### src/rtl/crc_pkg.sv
// Shared parameters and state encoding for the CRC receive controller.
package crc_pkg;

    localparam int DATA_W    = 64;
    localparam int CRC_W     = 3;
    localparam int FRAME_W   = DATA_W + CRC_W;
    localparam int MAX_RETRY = 3;
    localparam int CNT_W     = 7;
    localparam int RETRY_W   = $clog2(MAX_RETRY + 1);
    localparam int ERR_W     = 8;

    typedef enum logic [1:0] {
        ST_IDLE,
        ST_SHIFT,
        ST_HOLD
    } state_t;

endpackage

### src/rtl/crc_rx_ctrl_if.sv
// Bit-sampler input, result handshake and status pulses of the CRC receive controller.
interface crc_rx_ctrl_if;
    import crc_pkg::*;

    logic [CRC_W:0]   poly;
    logic             bit_in;
    logic             bit_valid;
    logic             frame_start;
    logic [DATA_W-1:0] out_data;
    logic             out_valid;
    logic             out_ready;
    logic             crc_ok;
    logic [CRC_W-1:0] syndrome;
    logic             nack;
    logic             drop;
    logic             overrun;
    logic [ERR_W-1:0] err_count;

    // master is the controller; slave is the PHY/sink side that feeds bits and consumes results
    modport master (
        input  poly, bit_in, bit_valid, frame_start, out_ready,
        output out_data, out_valid, crc_ok, syndrome, nack, drop, overrun, err_count
    );

    modport slave (
        output poly, bit_in, bit_valid, frame_start, out_ready,
        input  out_data, out_valid, crc_ok, syndrome, nack, drop, overrun, err_count
    );

endinterface

### src/rtl/crc_serial_div.sv
// Bit-serial polynomial divider: one remainder step per enabled bit, MSB first.
module crc_serial_div
    import crc_pkg::*;
(
    input  logic             clk,
    input  logic             rst_n,
    input  logic             i_clear,
    input  logic             i_load_poly,
    input  logic             i_shift_en,
    input  logic             i_bit,
    input  logic [CRC_W:0]   i_poly,
    output logic [CRC_W-1:0] o_rem,
    output logic [CRC_W-1:0] o_rem_next
);

    localparam logic [CRC_W:0] POLY_TOP = {1'b1, {CRC_W{1'b0}}};

    logic [CRC_W:0]   r_poly;
    logic [CRC_W-1:0] r_rem;
    logic [CRC_W:0]   w_poly;
    logic [CRC_W-1:0] w_base;
    logic             w_fb;

    // The leading generator term is always present, whatever the input says.
    assign w_poly     = i_load_poly ? (i_poly | POLY_TOP) : r_poly;
    assign w_base     = i_clear ? '0 : r_rem;
    assign w_fb       = w_base[CRC_W-1] & w_poly[CRC_W];
    assign o_rem_next = {w_base[CRC_W-2:0], i_bit} ^ (w_fb ? w_poly[CRC_W-1:0] : '0);
    assign o_rem      = r_rem;

    // NOTE: state registers use non-blocking assignments so every flop samples pre-edge values.
    always_ff @(posedge clk or negedge rst_n) begin
        if (!rst_n) begin
            r_rem  <= '0;
            r_poly <= '0;
        end else begin
            if (i_shift_en) begin
                r_rem <= o_rem_next;
            end else if (i_clear) begin
                r_rem <= '0;
            end
            if (i_load_poly) begin
                r_poly <= w_poly;
            end
        end
    end

endmodule

### src/rtl/crc_rx_ctrl.sv
// Receive frame controller: deserialises 64+3-bit frames, checks the CRC, drives NACK/retry status.
module crc_rx_ctrl
    import crc_pkg::*;
(
    input  logic          clk,
    input  logic          rst_n,
    crc_rx_ctrl_if.master bus
);

    localparam logic [CNT_W-1:0] LAST_BIT = CNT_W'(FRAME_W - 1);

    state_t             r_state;
    state_t             w_next_state;
    logic [CNT_W-1:0]   r_bit_cnt;
    logic [DATA_W-1:0]  r_data;
    logic [RETRY_W-1:0] r_retry_cnt;
    logic [ERR_W-1:0]   r_err_count;
    logic               r_nack;
    logic               r_drop;
    logic               r_overrun;
    logic               w_start;
    logic               w_shift;
    logic               w_last;
    logic               w_overrun;
    logic               w_frame_bit;
    logic [CRC_W-1:0]   w_rem;
    logic [CRC_W-1:0]   w_rem_next;

    assign w_frame_bit = bus.bit_valid && bus.frame_start;
    assign w_last      = w_shift && (r_bit_cnt == LAST_BIT);

    always_ff @(posedge clk or negedge rst_n) begin
        if (!rst_n) begin
            r_state <= ST_IDLE;
        end else begin
            r_state <= w_next_state;
        end
    end

    // NOTE: every signal driven here gets a default first, so no path can infer a latch.
    always_comb begin
        w_next_state = r_state;
        w_start      = 1'b0;
        w_shift      = 1'b0;
        w_overrun    = 1'b0;
        unique case (r_state)
            ST_IDLE: begin
                if (w_frame_bit) begin
                    w_start      = 1'b1;
                    w_next_state = ST_SHIFT;
                end
            end
            ST_SHIFT: begin
                if (w_frame_bit) begin
                    w_start   = 1'b1;
                    w_overrun = 1'b1;
                end else if (bus.bit_valid) begin
                    w_shift = 1'b1;
                    if (r_bit_cnt == LAST_BIT) begin
                        w_next_state = ST_HOLD;
                    end
                end
            end
            ST_HOLD: begin
                if (bus.out_ready) begin
                    w_next_state = ST_IDLE;
                    if (w_frame_bit) begin
                        w_start      = 1'b1;
                        w_next_state = ST_SHIFT;
                    end
                end else if (w_frame_bit) begin
                    w_overrun = 1'b1;
                end
            end
            default: w_next_state = ST_IDLE;
        endcase
    end

    // Only the first DATA_W bits are kept; the CRC bits live on solely in the divider.
    always_ff @(posedge clk or negedge rst_n) begin
        if (!rst_n) begin
            r_bit_cnt <= '0;
            r_data    <= '0;
        end else if (w_start) begin
            r_bit_cnt <= CNT_W'(1);
            r_data    <= {{(DATA_W-1){1'b0}}, bus.bit_in};
        end else if (w_shift) begin
            r_bit_cnt <= r_bit_cnt + CNT_W'(1);
            if (r_bit_cnt < CNT_W'(DATA_W)) begin
                r_data <= {r_data[DATA_W-2:0], bus.bit_in};
            end
        end
    end

    // Retry bookkeeping uses the remainder that includes the final bit being sampled.
    always_ff @(posedge clk or negedge rst_n) begin
        if (!rst_n) begin
            r_retry_cnt <= '0;
            r_err_count <= '0;
            r_nack      <= 1'b0;
            r_drop      <= 1'b0;
            r_overrun   <= 1'b0;
        end else begin
            r_nack    <= 1'b0;
            r_drop    <= 1'b0;
            r_overrun <= w_overrun;
            if (w_last) begin
                if (w_rem_next != '0) begin
                    r_nack <= 1'b1;
                    if (r_err_count != '1) begin
                        r_err_count <= r_err_count + ERR_W'(1);
                    end
                    if (r_retry_cnt == RETRY_W'(MAX_RETRY - 1)) begin
                        r_drop      <= 1'b1;
                        r_retry_cnt <= '0;
                    end else begin
                        r_retry_cnt <= r_retry_cnt + RETRY_W'(1);
                    end
                end else begin
                    r_retry_cnt <= '0;
                end
            end
        end
    end

    crc_serial_div u_div (
        .clk         (clk),
        .rst_n       (rst_n),
        .i_clear     (w_start),
        .i_load_poly (w_start),
        .i_shift_en  (w_start | w_shift),
        .i_bit       (bus.bit_in),
        .i_poly      (bus.poly),
        .o_rem       (w_rem),
        .o_rem_next  (w_rem_next)
    );

    assign bus.out_valid = (r_state == ST_HOLD);
    assign bus.out_data  = r_data;
    assign bus.crc_ok    = (r_state == ST_HOLD) && (w_rem == '0);
    assign bus.syndrome  = w_rem;
    assign bus.nack      = r_nack;
    assign bus.drop      = r_drop;
    assign bus.overrun   = r_overrun;
    assign bus.err_count = r_err_count;

endmodule

### src/flat_wrapper.sv
// flat-port wrapper written by rule: the top's interface ports become plain ports
module crc_rx_ctrl_flat import crc_pkg::*;
  (clk, rst_n, bus_poly, bus_bit_in, bus_bit_valid, bus_frame_start, bus_out_ready, bus_out_data, bus_out_valid, bus_crc_ok, bus_syndrome, bus_nack, bus_drop, bus_overrun, bus_err_count);
  crc_rx_ctrl_if bus_i ();
  input  logic clk;
  input  logic rst_n;
  input wire logic [$bits(bus_i.poly)-1:0] bus_poly;
  input wire logic [$bits(bus_i.bit_in)-1:0] bus_bit_in;
  input wire logic [$bits(bus_i.bit_valid)-1:0] bus_bit_valid;
  input wire logic [$bits(bus_i.frame_start)-1:0] bus_frame_start;
  input wire logic [$bits(bus_i.out_ready)-1:0] bus_out_ready;
  output wire logic [$bits(bus_i.out_data)-1:0] bus_out_data;
  output wire logic [$bits(bus_i.out_valid)-1:0] bus_out_valid;
  output wire logic [$bits(bus_i.crc_ok)-1:0] bus_crc_ok;
  output wire logic [$bits(bus_i.syndrome)-1:0] bus_syndrome;
  output wire logic [$bits(bus_i.nack)-1:0] bus_nack;
  output wire logic [$bits(bus_i.drop)-1:0] bus_drop;
  output wire logic [$bits(bus_i.overrun)-1:0] bus_overrun;
  output wire logic [$bits(bus_i.err_count)-1:0] bus_err_count;
  assign bus_i.poly = bus_poly;
  assign bus_i.bit_in = bus_bit_in;
  assign bus_i.bit_valid = bus_bit_valid;
  assign bus_i.frame_start = bus_frame_start;
  assign bus_i.out_ready = bus_out_ready;
  assign bus_out_data = bus_i.out_data;
  assign bus_out_valid = bus_i.out_valid;
  assign bus_crc_ok = bus_i.crc_ok;
  assign bus_syndrome = bus_i.syndrome;
  assign bus_nack = bus_i.nack;
  assign bus_drop = bus_i.drop;
  assign bus_overrun = bus_i.overrun;
  assign bus_err_count = bus_i.err_count;
  crc_rx_ctrl u_core (.clk(clk), .rst_n(rst_n), .bus(bus_i));
endmodule
### config.mk
export PLATFORM = ihp-sg13g2
export DESIGN_NAME = crc_rx_ctrl_flat
export DESIGN_NICKNAME = d
export VERILOG_FILES = /design/src/rtl/crc_pkg.sv /design/src/rtl/crc_rx_ctrl_if.sv /design/src/rtl/crc_serial_div.sv /design/src/rtl/crc_rx_ctrl.sv /design/src/flat_wrapper.sv
export SDC_FILE = /design/constraint.sdc
export NUM_CORES = 1
export LEC_CHECK = 0
export BUFFER_PORTS_ARGS = -buffer_cell sg13g2_buf_2
export CAP_MARGIN = 0
export CORE_AREA = 18 18 131 134
export DETAILED_ROUTE_END_ITERATION = 10
export DIE_AREA = 0 0 149 152
export PLACE_DENSITY = 0.92
export SKIP_LAST_GASP = 1
export SYNTH_ARGS = -nofsm -noshare
export SYNTH_HDL_FRONTEND = slang
export SYNTH_SLANG_ARGS = --single-unit
### constraint.sdc
create_clock -name clk -period 1.7 [get_ports clk]
set_input_delay 0.17 -clock clk [delete_from_list [all_inputs] [get_ports clk]]
set_output_delay 0.17 -clock clk [all_outputs]
set_load 0.02 [all_outputs]
* After elaboration in Yosys (flattened, before gate mapping)
Index checks and enable logic that the tools add are counted.
Word-level totals: register bits after elaboration 93, logic and storage cells 70, input port bits 10, output and inout bits 80
Cells by class: bitwise gates (word level) 3, $lt $le $gt $ge 1, add/subtract/negate cells 3, mux-type cells 31, equal/unequal tests 10, reductions and logical operators 12
Operators by type and width (number):
- $mux 64 | 3
- $mux 2 | 7
- $mux 7 | 2
- $mux 1 | 12
- $mux 3 | 3
- $add 8x1->8 const B | 1
- $ne 8x8->1 const B | 1
- $add 7x1->7 const B | 1
- $eq 7x7->1 const B | 1
- $lt 7x7->1 const B | 1
- $ne 2x2->1 const B | 3
- $pmux 2 s3 | 1
- $reduce_and 5->1 | 1
- $eq 2x2->1 const B | 2
- $mux 4 | 1
- $ne 2x1->1 const B | 2
- $pmux 1 s2 | 2
- $reduce_bool 2->1 | 2
- $logic_and 1x1->1 | 3
- $logic_not 3->1 | 1
- $reduce_and 3->1 | 1
- $reduce_bool 3->1 | 1
- $xor 3x3->3 | 1
- $add 2x1->2 const B | 1
- other kinds (6) | 6

* Logic depth before layout (Yosys ltp)
Gate-level depths: netlist of the first run.
word-level depth 11, depth in mapped cells 7

* Cells and area by module
From an unflattened synthesis of the first run, not the netlist that was laid out.
Unflattened totals: cells, all modules 421, area total of the unflattened synthesis 7448.1 sq um
By module, submodules not included:
- crc_rx_ctrl | cells an instance 379, times used 1, area an instance 6767.7 sq um
- crc_serial_div | cells an instance 42, times used 1, area an instance 680.4 sq um

* Worst setup path after synthesis of the first run
No wires, ideal clock.
path kind register to register, from reg u_core.u_div.r_rem[2], in the netlist u_core.u_div.o_rem[2], to reg u_core.r_err_count[6], in the netlist u_core.bus.err_count[6], required time 1.578 ns, data arrival time 1.093 ns, cell stages (with the launch flop) 7, setup time 0.122 ns, buffers on the path 1, period minus slack after synthesis 1.215 ns, path slack 0.485 ns, cell sequence dfrbpq_1 > nand2_1 > o21ai_1 > a221oi_1 > buf_1 > nor4_1 > mux2_1
Between the ends: longest elaborated chain between the ends 6
Ends and longest elaborated chain:
- from (decl) | RTL line crc_serial_div.sv:19 | logic [CRC_W-1:0] r_rem;
- from (signal assigned) | RTL line crc_serial_div.sv:38 | r_rem <= o_rem_next;
- $mux 3
- $and 1x1->1 | RTL line crc_serial_div.sv:27 | assign w_fb = w_base[CRC_W-1] & w_poly[CRC_W];
- $mux 3 | RTL line crc_serial_div.sv:28 | assign o_rem_next = {w_base[CRC_W-2:0], i_bit} ^ (w_fb ? w_poly[CRC_W-1:0] : '0);
- $xor 3x3->3 | RTL line crc_serial_div.sv:28
- $reduce_bool 3->1 | RTL line crc_rx_ctrl.sv:108 | if (w_rem_next != '0) begin
- $reduce_and 3->1 (no source line)
- to (signal assigned) | RTL line crc_rx_ctrl.sv:111 | r_err_count <= r_err_count + ERR_W'(1);
- to (decl) | RTL line crc_rx_ctrl.sv:17 | logic [ERR_W-1:0] r_err_count;
Every way passes these cells. A chain may end at the register's enable or synchronous reset.

* Worst setup path in the final report of the first run
from reg u_core.r_bit_cnt[5], to reg u_core.r_err_count[1], in the netlist u_core.bus.err_count[1]
Between the ends: longest elaborated chain between the ends 3
Ends and longest elaborated chain:
- from (decl) | RTL line crc_rx_ctrl.sv:14 | logic [CNT_W-1:0] r_bit_cnt;
- from (signal assigned) | RTL line crc_rx_ctrl.sv:88 | r_bit_cnt <= r_bit_cnt + CNT_W'(1);
- $eq 7x7->1 | RTL line crc_rx_ctrl.sv:30 | assign w_last = w_shift && (r_bit_cnt == LAST_BIT);
- $logic_and 1x1->1 | RTL line crc_rx_ctrl.sv:30
- $reduce_and 3->1 (no source line)
Every way passes these cells.

==> results.ini, run 1 <==
[run_status]
status = finished, violations left
violations = max-fanout violations

[setup_path]
regToRegSetupSlack_ns = 0.27
cp-end-kind = flip-flop
cpPeakStageDelay_ns = 0.36
path_max_fanout = 7
startpoint_type = flip-flop
r2r_start = u_core.r_bit_cnt[5]
worstPathCellList = nand2b_1 > nor4_2 > buf_1 > nand4_1 > nor4_1 > xor2_1
r2r_cells = 6
crit_end = u_core.bus.err_count[1]
r2r_end = u_core.bus.err_count[1]
worst-path-buf-inv = 1
cp.required_ns = 1.90
path_depth = 6
startpoint = u_core.r_bit_cnt[5]
crit_slowest_cell = nor4_2
arrival_ns = 1.64
cp_top_family = simple AND/OR/NAND/NOR gates
path_class = flip-flop to flip-flop

[grt]
grt_max_degree = 17
grt_pass1_vias = 3330
antenna_found_initial = 0
grt_use_total = 0.0852
grt.overflow.total = 0
grt_pass1_wl_mm = 22.1

[sta]
min_period_ns = 1.43
maxSlewHeadroom = 0.846
timing.fmax_mhz = 698
drv_fanout = 1
rsz0062_at_grt = false
drv_slew = 0
worstMarginPinSlew_ns = 0.387
fin_setup_tns_ns = 0
finalCritPeriodShare = 0.843
worst_slack_ns = 0.266
hold_ws_ns = 0.0302
fin_skew_ns = 0.00344
hold_viol_final = 0
setup_viol = 0

[drt]
vias_per_cell = 6.10
drt-initial-drc-count = 194
wire_per_inst_um = 25.7
drtPass1Iterations = 4
highest_layer = Metal5
vias = 3265
detail_route.drc_violations = 0
drt_wl_total_mm = 13.7
wl_metal3_mm = 5.80
metal2Wirelength_mm = 7.71
wl_metal4_um = 219
antenna_left = 0

[clock_network]
cts_hold_buf = 0
h-tree-depth = 4
numCtsBuffers = 17
clk_pin_slew_ns = 0.03
cts_setup_buffers = 0
cts-resized-gates = 0
clk_latency_ns = 0.33
clkSinkCount = 93
cts_tree = done
root_buffer = buf_4
clockBufferDepth = 2

[synthesis]
ys_ff_latch = 93
syn_area_um2 = 7290
yosysSeqAreaShare = 0.625
avgSynthCellArea_um2 = 18.4
synth_ff_type = dfrbpq_1
synth_most_common_cell = dfrbpq_1
yosysWarnings = 1
yosys-top-cells-count = dfrbpq_1 (93), nand2_1 (78), a21oi_1 (37)
synth_cells = 397
synth_top_area_cell = dfrbpq_1
synth_nets = 407
synth_top_cell_area_share = 0.625
synth.distinct_cells = 30
ys_top_cells_by_area = dfrbpq_1 (63%), nand2_1 (7.8%), a22oi_1 (4.8%)

[pwr]
p_clk_frac = 0.272
ir_drop_mv = 6.41
p_switching_uw = 701
p_leak_nw = 306
p_seq_frac = 0.679
comb_power_share = 0.049
p_int_mw = 3.81
power_mw = 4.51
switching_share = 0.155
power_density_nw_per_um2 = 517

[floorplanning]
die_area_um2 = 22600
core-area_um2 = 12700
rows = 30
start_util = 0.572
boundaryPins = 90
nWellTaps = 0
chipHeight_um = 152
die_x_um = 149

[final_layout]
area_delta_synth_final_pct = 19.6
drive_above_1_share = 0.215
nets = 544
antenna_cells = 0
fillers = 575

[worst_hold_path]
hp-class = input port to flip-flop
min_from = bus_poly[0]

[placed_design]
gp_congestion = 0.539
port_buffers = 88
hpwl_mm = 10.7
pre_cts_ws_ns = 0.293

[job]
drv_cap = 0

## layout by cell type, fill, tap and decap left out, types with 8 or more instances in the layout
cell type / synthesis / routed
inv_1: 36 / 39
a22oi_1: 32 / 32
xor2_1: 10 / 10
buf_1: 20 / 48
a21oi_1: 37 / 37
nand4_1: 9 / 9
nor2_1: 15 / 15
nand2b_1: 8 / 8
buf_8: 0 / 16
buf_2: 1 / 91
nand2_1: 78 / 78
nor4_1: 8 / 8
dfrbpq_1: 93 / 93
## sequential cells by signal, summed over array words and instances (netlist names), 2 cells and up
signal and flops:
u_core.bus.err_count 8, u_core.bus.out_data 64, u_core.r_bit_cnt 7, u_core.r_retry_cnt 2, u_core.r_state 2, u_core.u_div.o_rem 3, u_core.u_div.r_poly 4
## through the flow
| stage | cell area (um^2) | std cells | util |
|---|---|---|---|
| floorplan | 7290 | 397 | - |
| detailed placement | 8310 | 515 | 0.652 |
| global placement | 8310 | 515 | 0.652 |
| global route | 8720 | 535 | 0.684 |
| CTS | 8720 | 535 | 0.684 |
| finish | 8720 | 535 | 0.684 |
## kinds of logic (layout without fill, tap and decap cells)
logic type,Yosys count,in the layout,share of synthesized area
xor+xnor,14,14,0.0279
flops,93,93,0.625
compound gates,80,80,0.110
buf+inv,57,195,0.0481
simple gates,146,146,0.171
mux,7,7,0.0174
## worst min path at each step
stage	end	slack, ns	cells after the start
finish	u_core.u_div.r_poly[0]	0.03	2
global route	u_core.u_div.r_poly[0]	0.0004	2
CTS	u_core.u_div.r_poly[0]	0.02	2
detailed placement	u_core.bus.err_count[3]	0.30	1
global placement	u_core.bus.err_count[3]	0.28	1
floorplan	u_core.bus.drop	0.27	0
## layout make-up
cell class	count	area, um^2	area share
sequential	93	4560	0.523
multi-input combinational	247	2380	0.273
timing repair buffer	139	1170	0.135
clock buffer	17	392	0.0450
inverter	36	196	0.0225
clock inverter	3	16.3	0.00187
## routing by layer
layer / GRT usage / vias up
Metal1: - / 1698
Metal2: 0.226 / 1502
Metal3: 0.125 / 63
Metal4: 0 / 2
Metal5: 0 / -
## power groups by stage
stage | clock network (mW) | logic [mW] | registers [mW]
after detailed placement | 0 | 0.221 | 3.09
after global placement | 0 | 0.212 | 3.09
after global routing | 1.34 | 0.244 | 3.06
after CTS | 1.25 | 0.222 | 3.06
final | 1.23 | 0.221 | 3.06
after floorplan | 0 | 0.111 | 3.09
Note: power is estimated with default switching activity, not from simulation.
==> inputs of run 2 (changes only) <==
--- a/config.mk
+++ b/config.mk
@@ -5,12 +5,13 @@
 export SDC_FILE = /design/constraint.sdc
 export NUM_CORES = 1
 export LEC_CHECK = 0
+export ABC_AREA = 1
 export BUFFER_PORTS_ARGS = -buffer_cell sg13g2_buf_2
 export CAP_MARGIN = 0
-export CORE_AREA = 18 18 131 134
+export CORE_AREA = 18 18 135 138
 export DETAILED_ROUTE_END_ITERATION = 10
-export DIE_AREA = 0 0 149 152
-export PLACE_DENSITY = 0.92
+export DIE_AREA = 0 0 153 156
+export PLACE_DENSITY = 0.86
 export SKIP_LAST_GASP = 1
 export SYNTH_ARGS = -nofsm -noshare
 export SYNTH_HDL_FRONTEND = slang
==> constraint.sdc (replaced) <==
create_clock -name clk -period 1.42 [get_ports clk]
set_input_delay 0.142 -clock clk [delete_from_list [all_inputs] [get_ports clk]]
set_output_delay 0.142 -clock clk [all_outputs]
set_load 0.02 [all_outputs]
==> run 2 against run 1 <==
Compared with the run above: the flow finishes with violations (max-fanout violations, negative setup slack); clock skew barely moved; setup slack got worse by 0.27 ns; first-iteration DRC count fell by 2.6%; worst hold slack got worse by 0.0080 ns; critical endpoint is now u_core.bus.err_count[0]; largest cell class unchanged; largest power group unchanged.
==> results.ini, run 2 <==
[final_layout]
area_delta_synth_final_pct = 23.0
finalInstanceArea_um2 = 8810  ; +1.1%
fillers = 667  ; +16%
drive_above_1_share = 0.253  ; +0.0381
largest_reg_flops = 64  ; unchanged
final_util = 0.645  ; -0.0397
final_common_cell = buf_2
antenna_cells = 0  ; unchanged
layout_common_cells = buf_2 (102), dfrbpq_1 (92), nand2_1 (75)
nets = 574  ; +5.5%

[synthesis]
synth-simple-area-share = 0.165  ; -0.00611
avgSynthCellArea_um2 = 17.4  ; -5.1%
synth-xor-area-share = 0.0142  ; -0.0137
ys_ff_latch = 93  ; unchanged
syn_area_um2 = 7160  ; -1.7%
synth.area.mux_share = 0  ; -0.0174
synth.distinct_cells = 21  ; -30%
synth_nets = 421  ; +3.4%
synth_most_common_cell = dfrbpq_1
ys_top_cells_by_area = dfrbpq_1 (64%), o21ai_1 (9.1%), nand2_1 (8.0%)
yosys-top-cells-count = dfrbpq_1 (93), nand2_1 (79), o21ai_1 (72)
synth_ff_type = dfrbpq_1
synth_comb_area_leader = simple AND/OR/NAND/NOR gates
synth_cells = 411  ; +3.5%
synth_top_area_cell = dfrbpq_1
synth_top_cell_area_share = 0.636  ; +0.0110
synth-compound-area-share = 0.119  ; +0.00894
yosysSeqAreaShare = 0.636  ; +0.0110
yosysWarnings = 1  ; unchanged

[floorplanning]
core-area_um2 = 13700  ; +7.3%
start_util = 0.524  ; -0.0483
die_x_um = 153  ; +2.7%
rows = 31  ; +3.3%
chipHeight_um = 156  ; +2.6%
die_area_um2 = 23900  ; +5.4%
boundaryPins = 90  ; unchanged
nWellTaps = 0  ; unchanged

[setup_path]
crit_top_cell = nand2_1
arrival_ns = 1.64  ; about the same
regToRegSetupSlack_ns = 0.01  ; -0.26 ns
cp_top_family = simple AND/OR/NAND/NOR gates
worstPathCellList = dlygate4sd3_1 > buf_2 > nand2_1 > inv_2 > nand2_2 > inv_4 > nor2_2 > nand2_2 > xnor2_1 > nand3_1 > nand3_1 > buf_4 > nand2_1 > nand2_1
cp-end-kind = flip-flop
path_class = input port to flip-flop
crit_slowest_cell = dlygate4sd3_1
path_max_fanout = 7  ; unchanged
cpPeakStageDelay_ns = 0.36  ; about the same
worst-path-buf-inv = 5  ; +4
startpoint_type = input port
cp.required_ns = 1.64  ; -0.26 ns

[grt]
grt.overflow.total = 0  ; unchanged
grt_use_total = 0.0805  ; -0.00467
grt_pass1_vias = 3369  ; +1.2%
antenna_found_initial = 0  ; unchanged
grt_pass1_wl_mm = 21.9  ; -1.1%
grt_max_degree = 17  ; unchanged

[drt]
drt_wl_total_mm = 13.8  ; +0.57%
drtPass1Iterations = 4  ; unchanged
wire_per_inst_um = 24.5  ; -4.8%
drt-initial-drc-count = 189  ; -2.6%
wl_metal3_mm = 5.65  ; -2.6%
wl_metal4_um = 338  ; +54%
antenna_left = 0  ; unchanged
detail_route.drc_violations = 0  ; unchanged
metal2Wirelength_mm = 7.84  ; +1.6%
vias = 3327  ; +1.9%
vias_per_cell = 5.89  ; -3.5%

[pwr]
p_leak_nw = 362  ; +18%
power_mw = 6.22  ; +38%
power_density_nw_per_um2 = 705  ; +36%
ir_drop_mv = 11.0  ; +72%

[sta]
hold_ws_ns = 0.0222  ; -0.00797 ns
worstMarginPinSlew_ns = 0.232  ; -0.155 ns
finalCritPeriodShare = 1.00
timing.fmax_mhz = 704
maxSlewHeadroom = 0.907  ; +0.0617
setup_viol = 1  ; +1
min_period_ns = 1.42
drv_fanout = 1  ; unchanged
worst_slack_ns = -0.000710  ; -0.267 ns
drv_slew = 0  ; unchanged
fin_skew_ns = 0.00352  ; +0.0000800 ns
fin_setup_tns_ns = -0.000710  ; -0.000710 ns
hold_viol_final = 0  ; unchanged
rsz0062_at_grt = true

[clock_network]
cts_tree = done
numCtsBuffers = 17  ; unchanged
h-tree-depth = 4  ; unchanged
clkSinkCount = 93  ; unchanged
clk_pin_slew_ns = 0.03  ; about the same
clockBufferDepth = 2  ; unchanged
root_buffer = buf_4
clk_latency_ns = 0.34  ; about the same

[run_status]
status = finished, violations left
violations = max-fanout violations, negative setup slack

[placed_design]
port_buffers = 88  ; unchanged
place_area_um2 = 8210  ; -1.2%
hpwl_mm = 10.7  ; -0.39%
gp_congestion = 0.511  ; -5.1%

[worst_hold_path]
hp-class = input port to flip-flop

[job]
drv_cap = 0  ; unchanged

run 2: changes by cell type after synthesis, sizes merged, moves of 5 or more:
| cell | previous run | this run |
|---|---|---|
| a22oi | 32 | 0 |
| nor4 | 11 | 2 |
| inv | 36 | 54 |
| o21ai | 7 | 72 |
| mux2 | 7 | 0 |
| nand3 | 7 | 25 |
| nand2 | 79 | 84 |
| a21oi | 38 | 22 |
| xor2 | 10 | 3 |
| and2 | 5 | 0 |
run 2: per-stage QoR:
stage	worst slack (ns)	std cells
final	-0.000710	565
after global routing	-0.103	565
after CTS	0.00341	554
after detailed placement	-0.0534	530
after global placement	0.0548	529
after floorplan	0.170	411
run 2: worst paths after layout:
check	start	to	cells past startpoint
min	bus_poly[2]	u_core.u_div.r_poly[2]	3
min in group asynchronous	rst_n	u_core.bus.out_data[46]	1
max reg2reg	u_core.r_state[0]	u_core.bus.err_count[0]	13
max	bus_bit_valid	u_core.bus.err_count[0]	14
min reg2reg	u_core.u_div.r_poly[3]	u_core.u_div.r_poly[3]	1
max in group asynchronous	rst_n	u_core.bus.out_data[10]	3
run 2: kinds of logic after synthesis:
family,Yosys count
AO/OA/AOI/OAI,94
XOR/XNOR,7
buffers and inverters,72
flip-flops,93
AND/OR/NAND/NOR,145
run 2: timing repair:
item,4_1_cts,5_1_grt
endpoints found under the setup margin,14,34
hold endpoints to repair,2,1
setup buffers,1,10
hold buffers,3,1
pin swaps,0,11
resized for setup,1,12
run 2: cell type report:
type / count / area (um^2) / share of cell area
repair buffers: 152 / 1370 / 0.156
multi-input cells: 246 / 2160 / 0.245
inverters: 54 / 310 / 0.0352
clock inverters: 3 / 16.3 / 0.00185
flip-flops and latches: 93 / 4560 / 0.517
clock buffers: 17 / 392 / 0.0445
run 2: worst reg2reg max path, stage by stage, from the launching register on:
cell      delay (ns)
dfrbpq_2        0.20
inv_2           0.04
nand2_2         0.03
nand2_2         0.07
nand2_2         0.10
inv_4           0.04
nor2_2          0.12
nand2_2         0.08
xnor2_1         0.11
nand3_1         0.21
nand3_1         0.09
buf_4           0.12
nand2_1         0.06
nand2_1         0.04
run 2: power by group:
group          internal (mW)  switching [mW]  total, mW
clock                  0.856           0.628       1.48
sequential              3.86           0.112       3.97
combinational          0.284           0.480      0.764
total                   5.00            1.22       6.22
run 2: routing by layer:
layer	vias up	share of wire	GRT usage
Metal4	0	0.024	0.00138
Metal2	1535	0.57	0.222
Metal1	1715	-	-
Metal3	77	0.41	0.114
Metal5	-	0	0
==> inputs of run 3 (changes only) <==
--- a/config.mk
+++ b/config.mk
@@ -5,13 +5,12 @@
 export SDC_FILE = /design/constraint.sdc
 export NUM_CORES = 1
 export LEC_CHECK = 0
-export ABC_AREA = 1
 export BUFFER_PORTS_ARGS = -buffer_cell sg13g2_buf_2
 export CAP_MARGIN = 0
-export CORE_AREA = 18 18 135 138
+export CORE_AREA = 20 20 138 141
 export DETAILED_ROUTE_END_ITERATION = 10
-export DIE_AREA = 0 0 153 156
-export PLACE_DENSITY = 0.86
+export DIE_AREA = 0 0 158 161
+export PLACE_DENSITY = 0.85
 export SKIP_LAST_GASP = 1
 export SYNTH_ARGS = -nofsm -noshare
 export SYNTH_HDL_FRONTEND = slang
==> run 3 against run 2 <==
Compared with the run above: critical endpoint is now u_core.bus.err_count[1]; clock skew rose by 0.0014 ns; largest cell class unchanged; combinational power is 62% lower; setup slack improved by 0.092 ns; global-route usage decreased by 0.28 points; critical path type is now flip-flop to flip-flop; the run ends with max-fanout violations unresolved.
==> results.ini, run 3 (synthesis results as in run 1) <==
[floorplanning]
die_x_um = 158  ; +3.3%
chipHeight_um = 161  ; +3.2%
nWellTaps = 0  ; unchanged
core-area_um2 = 13800  ; +0.82%
boundaryPins = 90  ; unchanged
rows = 31  ; unchanged
die_area_um2 = 25400  ; +6.6%
start_util = 0.529  ; +0.00494

[placed_design]
place_area_um2 = 8390  ; +2.2%
port_buffers = 88  ; unchanged
pre_cts_ws_ns = 0.0427  ; +0.0961 ns
gp_congestion = 0.514  ; +0.43%
hpwl_mm = 11.2  ; +5.0%

[final_layout]
layout_common_cells = buf_2 (94), dfrbpq_1 (92), nand2_1 (78)
finalInstanceArea_um2 = 8910  ; +1.1%
nets = 559  ; -2.6%
drive_above_1_share = 0.224  ; -0.0295
final_common_cell = buf_2
area_delta_synth_final_pct = 22.2
antenna_cells = 0  ; unchanged
largest_reg_flops = 64  ; unchanged

[setup_path]
crit_slowest_cell = dfrbpq_1
crit_end = u_core.bus.err_count[1]
crit_top_cell = buf_1
worstPathCellList = xnor2_1 > a22oi_1 > a221oi_1 > buf_1 > buf_1 > nor4_1 > xor2_1
regToRegSetupSlack_ns = 0.09  ; +0.08 ns
path_max_fanout = 7  ; unchanged
r2r_start = u_core.u_div.r_poly[2]
path_depth = 7  ; -7
startpoint = u_core.u_div.r_poly[2]
cp-end-kind = flip-flop
cp.required_ns = 1.63  ; about the same
arrival_ns = 1.53  ; -0.11 ns
r2r_cells = 7  ; -6
worst-path-buf-inv = 2  ; -3
startpoint_type = flip-flop
r2r_end = u_core.bus.err_count[1]
cpPeakStageDelay_ns = 0.24  ; -0.12 ns
cp_top_family = buffers and inverters
path_class = flip-flop to flip-flop

[drt]
drtPass1Iterations = 4  ; unchanged
antenna_left = 0  ; unchanged
wire_per_inst_um = 26.4  ; +7.9%
vias = 3376  ; +1.5%
drt_wl_total_mm = 14.5  ; +5.0%
drt-initial-drc-count = 138  ; -27%
vias_per_cell = 6.14  ; +4.2%
detail_route.drc_violations = 0  ; unchanged

[grt]
grt_pass1_wl_mm = 22.7  ; +4.0%
grt_pass1_vias = 3364  ; -0.15%
grt_use_total = 0.0777  ; -0.00280
antenna_found_initial = 0  ; unchanged
grt.overflow.total = 0  ; unchanged
grt_max_degree = 17  ; unchanged

[sta]
worst_slack_ns = 0.0915  ; +0.0922 ns
fin_skew_ns = 0.00496  ; +0.00145 ns
min_period_ns = 1.33  ; -0.0922 ns
hold_viol_final = 0  ; unchanged
hold_ws_ns = 0.0262  ; +0.00399 ns
timing.fmax_mhz = 753  ; +6.9%
worstMarginPinSlew_ns = 0.355  ; +0.123 ns
drv_fanout = 1  ; unchanged
drv_slew = 0  ; unchanged
maxSlewHeadroom = 0.858  ; -0.0489
finalCritPeriodShare = 0.936  ; -0.0650
setup_viol = 0  ; -1

[pwr]
p_int_mw = 4.57  ; -8.5%
switching_share = 0.159  ; -0.0374
p_switching_uw = 863  ; -29%
comb_power_share = 0.053  ; -0.070
p_clk_frac = 0.274  ; +0.035
power_density_nw_per_um2 = 610  ; -14%
p_seq_frac = 0.673  ; +0.035
p_leak_nw = 362  ; about the same
ir_drop_mv = 5.81  ; -47%

[clock_network]
numCtsBuffers = 17  ; unchanged
root_buffer = buf_4
h-tree-depth = 4  ; unchanged
clkSinkCount = 93  ; unchanged
clockBufferDepth = 2  ; unchanged
cts_tree = done
clk_pin_slew_ns = 0.04  ; about the same
clk_latency_ns = 0.33  ; about the same

[worst_hold_path]
hp-class = input port to asynchronous set/reset pin

[job]
drv_cap = 0  ; unchanged

[run_status]
violations = max-fanout violations
status = finished, violations left

[run 3: what timing repair did]
action | CTS | global route
endpoints found under the setup margin | 0 | 5
endpoints found under the hold margin | 2 | 1
gates resized for setup | 0 | 4
setup buffers | 0 | 4
hold buffers | 2 | 1
[run 3: power by group through the flow]
stage | Combinational (mW) | Clock (mW) | Sequential [mW]
4_1_cts | 0.284 | 1.51 | 3.66
2_1_floorplan | 0.133 | 0 | 3.70
6_report | 0.289 | 1.49 | 3.66
5_1_grt | 0.315 | 1.61 | 3.66
3_5_place_dp | 0.279 | 0 | 3.70
3_3_place_gp | 0.267 | 0 | 3.69
[run 3: area by class of cell]
class	instances	area, um^2
clock inverter	3	16.3
inverter	36	196
timing repair buffer	154	1330
fill	650	4870
clock buffer	17	392
multi-input combinational	247	2410
sequential	93	4560
[run 3: layer usage]
layer,routed length (um),vias to the layer above,global-route usage
Metal1,-,1733,-
Metal2,7950,1578,0.201
Metal3,6360,65,0.118
Metal4,205,0,0
Metal5,0,-,0
[run 3: through the flow]
step	util	cells	setup TNS, ns	power [mW]
finish	0.646	550	0	5.43
global route	0.646	550	-0.00437	5.59
CTS	0.641	545	0	5.45
detailed placement	0.609	523	0	3.97
global placement	0.608	522	0	3.96
floorplan	-	397	0	3.83
[run 3: how the worst min path moves through the flow]
stage                              endpoint  slack (ns)
finish              u_core.bus.err_count[0]        0.03
global route        u_core.bus.err_count[0]       0.009
CTS                 u_core.bus.err_count[0]        0.02
detailed placement  u_core.bus.err_count[2]        0.29
global placement    u_core.bus.err_count[3]        0.28
floorplan                   u_core.bus.drop        0.24
